`config.mk`:
```
export PLATFORM = ihp-sg13g2
export DESIGN_NAME = seg7_scan_out
export DESIGN_NICKNAME = d
export VERILOG_FILES = /design/src/rtl/seg7_scan_out_pkg.sv /design/src/rtl/seg7_scan_out_dec.sv /design/src/rtl/seg7_scan_out.sv
export SDC_FILE = /design/constraint.sdc
export NUM_CORES = 1
export LEC_CHECK = 0
export BUFFER_PORTS_ARGS = -buffer_cell sg13g2_buf_2
export CAP_MARGIN = 20
export CORE_UTILIZATION = 62
export CTS_BUF_LIST = sg13g2_buf_16
export CTS_CLUSTER_DIAMETER = 100
export DETAILED_ROUTE_END_ITERATION = 8
export MAX_ROUTING_LAYER = Metal4
export PLACE_DENSITY_LB_ADDON = 0.1
export SLEW_MARGIN = 5
export SYNTH_ARGS = -nofsm -noshare
export SYNTH_HDL_FRONTEND = slang
export SYNTH_SLANG_ARGS = --single-unit
```
`constraint.sdc`:
```
create_clock -name ck -period 3 [get_ports ck]
set_clock_uncertainty 0.05 [all_clocks]
set_input_delay 0.3 -clock ck [delete_from_list [all_inputs] [get_ports ck]]
set_output_delay 0.3 -clock ck [all_outputs]
set_load 0.02 [all_outputs]
```
`src/rtl/seg7_scan_out_pkg.sv`:
```
// seg7_scan_out_pkg: segment patterns, key codes and scan states shared by the display path
package seg7_scan_out_pkg;
  localparam logic [7:0] SEG_0 = 8'hC0, SEG_1 = 8'hF9, SEG_2 = 8'hA4, SEG_3 = 8'hB0, SEG_4 = 8'h99;
  localparam logic [7:0] SEG_5 = 8'h92, SEG_6 = 8'h82, SEG_7 = 8'hF8, SEG_8 = 8'h80, SEG_9 = 8'h90;
  localparam logic [7:0] SEG_BLANK = 8'hFF;
  localparam logic [3:0] KEY_BS = 4'hA, KEY_CLR = 4'hB;
  typedef enum logic {SHOW, BLANK} scan_state_t;
endpackage

```
`src/rtl/seg7_scan_out_dec.sv`:
```
// seg7_dec: digit + valid to active-low {dp,g,f,e,d,c,b,a}; invalid or non-decimal shows blank
module seg7_dec
  import seg7_scan_out_pkg::*;
(
  input  logic [3:0] i_digit,
  input  logic       i_valid,
  output logic [7:0] o_seg
);
  always_comb
    o_seg = !i_valid      ? SEG_BLANK :
            i_digit == 4'd0 ? SEG_0 : i_digit == 4'd1 ? SEG_1 : i_digit == 4'd2 ? SEG_2 :
            i_digit == 4'd3 ? SEG_3 : i_digit == 4'd4 ? SEG_4 : i_digit == 4'd5 ? SEG_5 :
            i_digit == 4'd6 ? SEG_6 : i_digit == 4'd7 ? SEG_7 : i_digit == 4'd8 ? SEG_8 :
            i_digit == 4'd9 ? SEG_9 : SEG_BLANK;
endmodule

```
`src/rtl/seg7_scan_out.sv`:
```
// seg7_scan_out: key-digit buffer driving a multiplexed, blinkable 7-segment display
module seg7_scan_out
  import seg7_scan_out_pkg::*;
#(
  parameter int NDIG      = 4,
  parameter int BLANK_CYC = 2,
  parameter int BLINK_DIV = 8
) (
  input  logic            ck,
  input  logic            reset,
  input  logic            scan_tick,
  input  logic            blink_tick,
  input  logic            blink,
  input  logic            clr,
  input  logic [3:0]      keycode,
  input  logic            keyenbl,
  output logic [NDIG-1:0] digsel,
  output logic [7:0]      seg,
  output logic [3:0]      ndigits
);
  localparam int PW = $clog2(NDIG);
  localparam int BW = BLANK_CYC > 1 ? $clog2(BLANK_CYC) : 1;
  localparam int KW = BLINK_DIV > 1 ? $clog2(BLINK_DIV) : 1;
  logic [NDIG-1:0][3:0] r_dig;
  logic [NDIG-1:0]      r_val;
  logic [3:0]           r_cnt;
  logic                 w_push, w_bs, w_clr;
  scan_state_t          r_state, w_state;
  logic [PW-1:0]        r_ptr, w_ptr;
  logic [BW-1:0]        r_bcnt, w_bcnt;
  logic                 r_phase;
  logic [KW-1:0]        r_bk;
  logic [7:0]           w_seg, r_seg;
  logic [NDIG-1:0]      r_digsel;
  assign w_push = keyenbl && keycode <= 4'd9;
  assign w_bs   = keyenbl && keycode == KEY_BS && r_val[0];
  assign w_clr  = clr || (keyenbl && keycode == KEY_CLR);
  // slot 0 holds the newest digit; valid bits are always contiguous from slot 0
  always_ff @(posedge ck or posedge reset)
    if (reset) begin
      r_dig <= '0;
      r_val <= '0;
      r_cnt <= '0;
    end else if (w_clr) begin
      r_val <= '0;
      r_cnt <= '0;
    end else if (w_push) begin
      r_dig <= {r_dig[NDIG-2:0], keycode};
      r_val <= {r_val[NDIG-2:0], 1'b1};
      r_cnt <= r_cnt == 4'(NDIG) ? r_cnt : r_cnt + 4'd1;
    end else if (w_bs) begin
      r_dig <= {4'h0, r_dig[NDIG-1:1]};
      r_val <= {1'b0, r_val[NDIG-1:1]};
      r_cnt <= r_cnt - 4'd1;
    end
  always_ff @(posedge ck or posedge reset)
    if (reset) begin
      r_state <= SHOW;
      r_ptr   <= '0;
      r_bcnt  <= '0;
    end else begin
      r_state <= w_state;
      r_ptr   <= w_ptr;
      r_bcnt  <= w_bcnt;
    end
  always_comb begin
    w_state = r_state;
    w_ptr   = r_ptr;
    w_bcnt  = r_bcnt;
    if (r_state == SHOW && scan_tick) begin
      w_state = BLANK;
      w_bcnt  = BW'(BLANK_CYC - 1);
    end else if (r_state == BLANK) begin
      w_bcnt  = r_bcnt - BW'(1);
      w_state = r_bcnt == '0 ? SHOW : BLANK;
      w_ptr   = r_bcnt != '0 ? r_ptr : r_ptr == PW'(NDIG - 1) ? '0 : r_ptr + PW'(1);
    end
  end
  always_ff @(posedge ck or posedge reset)
    if (reset) begin
      r_phase <= 1'b1;
      r_bk    <= '0;
    end else if (!blink) begin
      r_phase <= 1'b1;
      r_bk    <= '0;
    end else if (blink_tick) begin
      r_phase <= r_bk == KW'(BLINK_DIV - 1) ? ~r_phase : r_phase;
      r_bk    <= r_bk == KW'(BLINK_DIV - 1) ? '0 : r_bk + KW'(1);
    end
  seg7_dec u_dec (
    .i_digit(r_dig[r_ptr]),
    .i_valid(r_val[r_ptr]),
    .o_seg  (w_seg)
  );
  // dropping blink forces the display on at the very next edge, ahead of the phase register
  always_ff @(posedge ck or posedge reset)
    if (reset) begin
      r_digsel <= '1;
      r_seg    <= SEG_BLANK;
    end else begin
      r_digsel <= (r_state == SHOW && (r_phase || !blink)) ? ~(NDIG'(1) << r_ptr) : '1;
      r_seg    <= r_state == SHOW ? w_seg : SEG_BLANK;
    end
  assign digsel  = r_digsel;
  assign seg     = r_seg;
  assign ndigits = r_cnt;
endmodule

```
==> results of run 1 <==
[critical path: stages]
cell	delay, ps
buf_2	90
nand4_1	130
o21ai_1	340
nor2_2	110
buf_1	200
o21ai_1	180
[stage by stage]
stage	area (µm²)	util (%)	hold WS [ps]
after floorplan	4020	-	230
after detailed placement	4240	70.0	254
final	4680	77.2	259
after global placement	4240	70.0	247
after CTS	4680	77.2	256
after global routing	4680	77.2	262
[kinds of logic after synthesis]
| family | synth area share, % |
|---|---|
| AND/OR/NAND/NOR | 13.5 |
| flip-flops | 52.3 |
| buffers and inverters | 6.31 |
| multiplexers | 16.9 |
| AO/OA/AOI/OAI | 7.84 |
| XOR/XNOR | 2.89 |
| other | 0.180 |
[area by class of cell]
type                            count  area [µm²]  share of cell area, %
Multi-Input combinational cell    133        1660                   35.4
Timing Repair Buffer               40         336                   7.18
Inverter                           25         136                   2.91
Clock buffer                        9         408                   8.73
Sequential cell                    43        2110                   45.0
Clock inverter                      5        27.2                  0.582
Tie cell                            1        7.26                  0.155
[flip-flops by register name, indices dropped and copies added (netlist names)]
name / flops
digsel: 4
ndigits: 4
r_bcnt: 1
r_bk: 3
r_dig: 16
r_phase: 1
r_ptr: 2
r_state: 1
r_val: 4
seg: 7
[power groups by stage]
stage               sequential, µW  clock (µW)  combinational (µW)
floorplan                     1070           0                 447
global placement              1100           0                 497
detailed placement            1110           0                 518
CTS                           1100         621                 528
global route                  1120         644                 582
finish                        1100         614                 529
[worst paths after layout]
kind / startpoint / to / slack [ps] / cells after the start
worst min register to register: r_bcnt / r_bcnt / 260 / 1
min in group asynchronous: reset / digsel[1] / 530 / 3
worst max-delay path: keyenbl / r_dig[15] / 1600 / 6
worst min-delay path: r_bcnt / r_bcnt / 260 / 1
worst max register to register: r_ptr[0] / seg[5] / 1650 / 5
max in group asynchronous: reset / r_dig[11] / 2060 / 4
[routing by layer]
layer   global-route usage [%]  share of wire [%]  vias to the layer above
Metal5                       -                  0                        -
Metal4                  0.0700                2.8                        0
Metal3                    9.48                 42                       28
Metal2                    17.7                 55                      697
Metal1                       -                  -                      844
[synthesized netlist by cell type]
master	n
dfrbpq_1	43
mux2_1	27
inv_1	25
nand2_1	13
nor2_1	12
a21oi_1	11
o21ai_1	11
nor3_1	9
and2_1	6
xnor2_1	6
mux4_1	5
a21o_1	4
buf_1	4
nor2b_1	4
a221oi_1	3
buf_2	3
nand2b_1	3
nand3_1	3
nand4_1	3
or3_1	3
a22oi_1	2
and3_1	2
buf_8	2
or2_1	2
xor2_1	2
buf_4	1
nor2_2	1
nor4_1	1
tiehi	1
==> reports/summary.txt, run 1 <==
outcome = finished, final reports clean
Gate Count Post-Synth = 212
Metal4 wire length = 167 µm
I/O pin count = 27
vias per inst = 6.13
Syn Nets = 223
min Tclk post-route = 1400 ps
share of layout cells above drive strength 1 = 13.7%
clock transition at the registers of the reported paths = 20 ps
unrepaired setup endpoints after global routing = false
crit end category = flip-flop
number of synthesized register bits = 43
ranking of synthesized cells by area = dfrbpq_1, mux2_1, mux4_1, inv_1, a21oi_1
Power, Total = 2250 µW
max-fanout violation count = 0
Remaining DRCs = 0
routed wire length = 6.04 mm
global-route usage over all layers = 9.12%
Worst Tran Pin Value = 384 ps
share of the synthesized area in the top cell type = 52.3%
Avg WL per Cell = 23.6 µm
Post-DP HPWL = 4.36 mm
first-pass GRT wire length = 10.1 mm
fill count = 250
core area = 6060 µm²
I/O Buffers = 25
Max Freq = 716 MHz
CTS root buf = buf_16
Metal2 WL = 3.35 mm
Slew Viols, Final = 0
crit path DAT = 1350 ps
Post-CTS Hold Fix Bufs = 0
Hold Fails Final Rpt = 0
CTS Buffer Depth = 2
Synth cell types = 29
Nets = 264
vias in the first global route = 1640
maximum fanout along the worst path = 8
Post-CTS Resized = 0
CTS tree = built
setup bufs post-CTS = 0
ANT nets after route = 0
Sink Count = 43
PD cells = 480 nW/µm²
largest net degree at the start of global routing = 9
die area = 13400 µm²
H-tree levels = 3
grt total ovfl = 0
Max VDD drop = 0.00312 V
normalized max-slew margin = 84.7%
fin cells = 256
GPL Wtd Cong = 0.626
die height = 116 µm
post-synth top area cell = dfrbpq_1
Critical Path Start Type = primary input
Ant. Diodes = 0
maxcap violations = 0
Avg Cell Area, Syn = 19.0 µm²
n_taps = 0
sequential element share of the synthesized area = 52.3%
initial core utilization = 66.4%
Die W = 116 µm
initial antenna violation count = 0
switching power = 524 µW
Mapped Area = 4020 µm²
Worst Path Required = 2950 ps
placed cell count = 242
routed wl Metal3 = 2.53 mm
Area growth, synth to finish = 16.2%
Combinational Power Share = 23.5%
Final Cycle Share = 46.6%
Pint = 1720 µW
final setup violation count = 0
Sequential Power Share = 49.1%
synth warn = 1
Clock Latency Late Sink = 160 ps
most common library cell in the layout ignoring fill and taps = dfrbpq_1
fin worst setup slack = 1600 ps
worst slack, placed = 1470 ps
hold crit path type = flip-flop to flip-flop
Initial DRC Count = 79
most frequent cells in the layout = dfrbpq_1, inv_1, mux2_1
leakage power = 0.119 µW
Via Count = 1569
Setup Crit Path Kind = primary input to flip-flop
Num CTS Buffers = 9
Sw Share = 23.3%
drt first pass iters = 4
clock power share = 27.3%
final setup TNS = 0 ps
# rows = 20
(Power assumes the default switching activity.)
==> run 2, diff against run 1 <==
CORE_UTILIZATION = 58   (was 62)
clock period = 1.4 ns   (was 3 ns; I/O delays follow)
==> run 2 against run 1 <==
  * Non-clock buffer count is 2 higher
  * Final cell count increased by 0.78%
  * Clock power is 120% higher
  * First-iteration DRC count increased by 57%
  * Largest power group unchanged
==> reports/summary.txt, run 2 (synthesized netlist as in run 1, its figures left out) <==
H-tree levels = 3
outcome = finished, final reports clean
grt total ovfl = 0
Min Hold Slack = 106 ps
hold crit path type = primary input to flip-flop
core area = 6550 µm²
clock transition at the registers of the reported paths = 20 ps
leakage power = 0.151 µW
vias in the first global route = 1637
drt first pass iters = 4
Remaining DRCs = 0
first-pass GRT wire length = 10.4 mm
routed wl Metal3 = 2.55 mm
Area growth, synth to finish = 16.8%
CTS Buffer Depth = 2
CTS tree = built
crit end category = flip-flop
I/O pin count = 27
setup bufs post-CTS = 0
fin worst setup slack = 121 ps
max FFs per register = 16
Post-DP HPWL = 4.79 mm
routed wire length = 6.27 mm
PD cells = 1030 nW/µm²
Post-CTS Resized = 0
# rows = 21
n_taps = 0
Max stage delay on crit path = 350 ps
global-route usage over all layers = 9.19%
Final Cycle Share = 91.4%
worst slack, placed = 124 ps
Most flops, register = r_dig
Critical Path Start Type = flip-flop
Die W = 118 µm
Worst Path Required = 1370 ps
Metal4 wire length = 126 µm
largest net degree at the start of global routing = 9
final setup TNS = 0 ps
highest signal layer in the routed design = Metal4
unrepaired setup endpoints after global routing = false
CTS root buf = buf_16
most frequent cells in the layout = dfrbpq_1, inv_1, buf_2
I/O Buffers = 25
most common library cell in the layout ignoring fill and taps = dfrbpq_1
initial antenna violation count = 0
die area = 14000 µm²
die height = 118 µm
normalized max-slew margin = 90.3%
Avg WL per Cell = 24.3 µm
Nets = 266
share of layout cells above drive strength 1 = 15.1%
Worst Tran Pin Value = 242 ps
Clock Latency Late Sink = 160 ps
CP max-delay cell = mux4_1
max-fanout violation count = 0
Initial DRC Count = 124
Sink Count = 43
Metal2 WL = 3.59 mm
Post-CTS Hold Fix Bufs = 0
Ant. Diodes = 0
maxcap violations = 0
crit path DAT = 1250 ps
vias per inst = 6.14
Slew Viols, Final = 0
Critical path buffers and inverters = 1
CP top delay family = multiplexers
Max VDD drop = 0.00734 V
Hold Fails Final Rpt = 0
Num CTS Buffers = 9
initial core utilization = 61.4%
maximum fanout along the worst path = 5
final setup violation count = 0
Setup Crit Path Kind = flip-flop to flip-flop
Max Freq = 782 MHz
Via Count = 1585
ANT nets after route = 0
CP cell instances = mux4_1, buf_1, nand2_1, nand2b_1, a221oi_1
GPL Wtd Cong = 0.602
min Tclk post-route = 1280 ps
-- run 2: cell count changes in the layout (fill, tap and decap cells not counted), sizes merged --
cell  before  now
buf       49   51
-- run 2: per-layer routing --
layer,global-route usage (%),up-vias
Metal4,0,0
Metal1,-,849
Metal5,-,-
Metal3,9.40,23
Metal2,18.1,713
-- run 2: layout make-up --
cell class	instances	area, µm²
flip-flops and latches	43	2110
tie cells	1	7.26
clock buffers	9	408
repair buffers	42	357
inverters	25	136
multi-input cells	133	1660
fillers	279	1850
clock inverters	5	27.2
-- run 2: power breakdown --
group / switching [µW] / total (µW) / internal, µW
logic: 545 / 1140 / 591
clock network: 382 / 1330 / 943
registers: 219 / 2380 / 2160
total: 1150 / 4840 / 3690
-- run 2: worst paths after layout --
check | from | to | slack, ps | depth (start not counted)
max reg2reg | r_ptr[0] | seg[3] | 120 | 5
max in group asynchronous | reset | seg[6] | 650 | 4
max | r_ptr[0] | seg[3] | 120 | 5
min reg2reg | r_dig[12] | r_dig[12] | 260 | 2
min in group asynchronous | reset | r_ptr[1] | 290 | 2
min | blink | r_bk[1] | 110 | 2
-- run 2: worst reg2reg max path, stage delays in order (launching register included) --
cell and delay [ps]:
dfrbpq_1 310, mux4_1 350, buf_1 140, nand2_1 100, nand2b_1 110, a221oi_1 90
-- run 2: through the flow --
| stage | utilization [%] | cell area, µm² | total power [µW] | cells |
|---|---|---|---|---|
| 2_1_floorplan | - | 4020 | 3250 | 212 |
| 3_3_place_gp | 65.1 | 4260 | 3430 | 244 |
| 3_5_place_dp | 65.1 | 4260 | 3510 | 244 |
| 4_1_cts | 71.7 | 4700 | 4850 | 258 |
| 5_1_grt | 71.7 | 4700 | 5060 | 258 |
| 6_report | 71.7 | 4700 | 4840 | 258 |
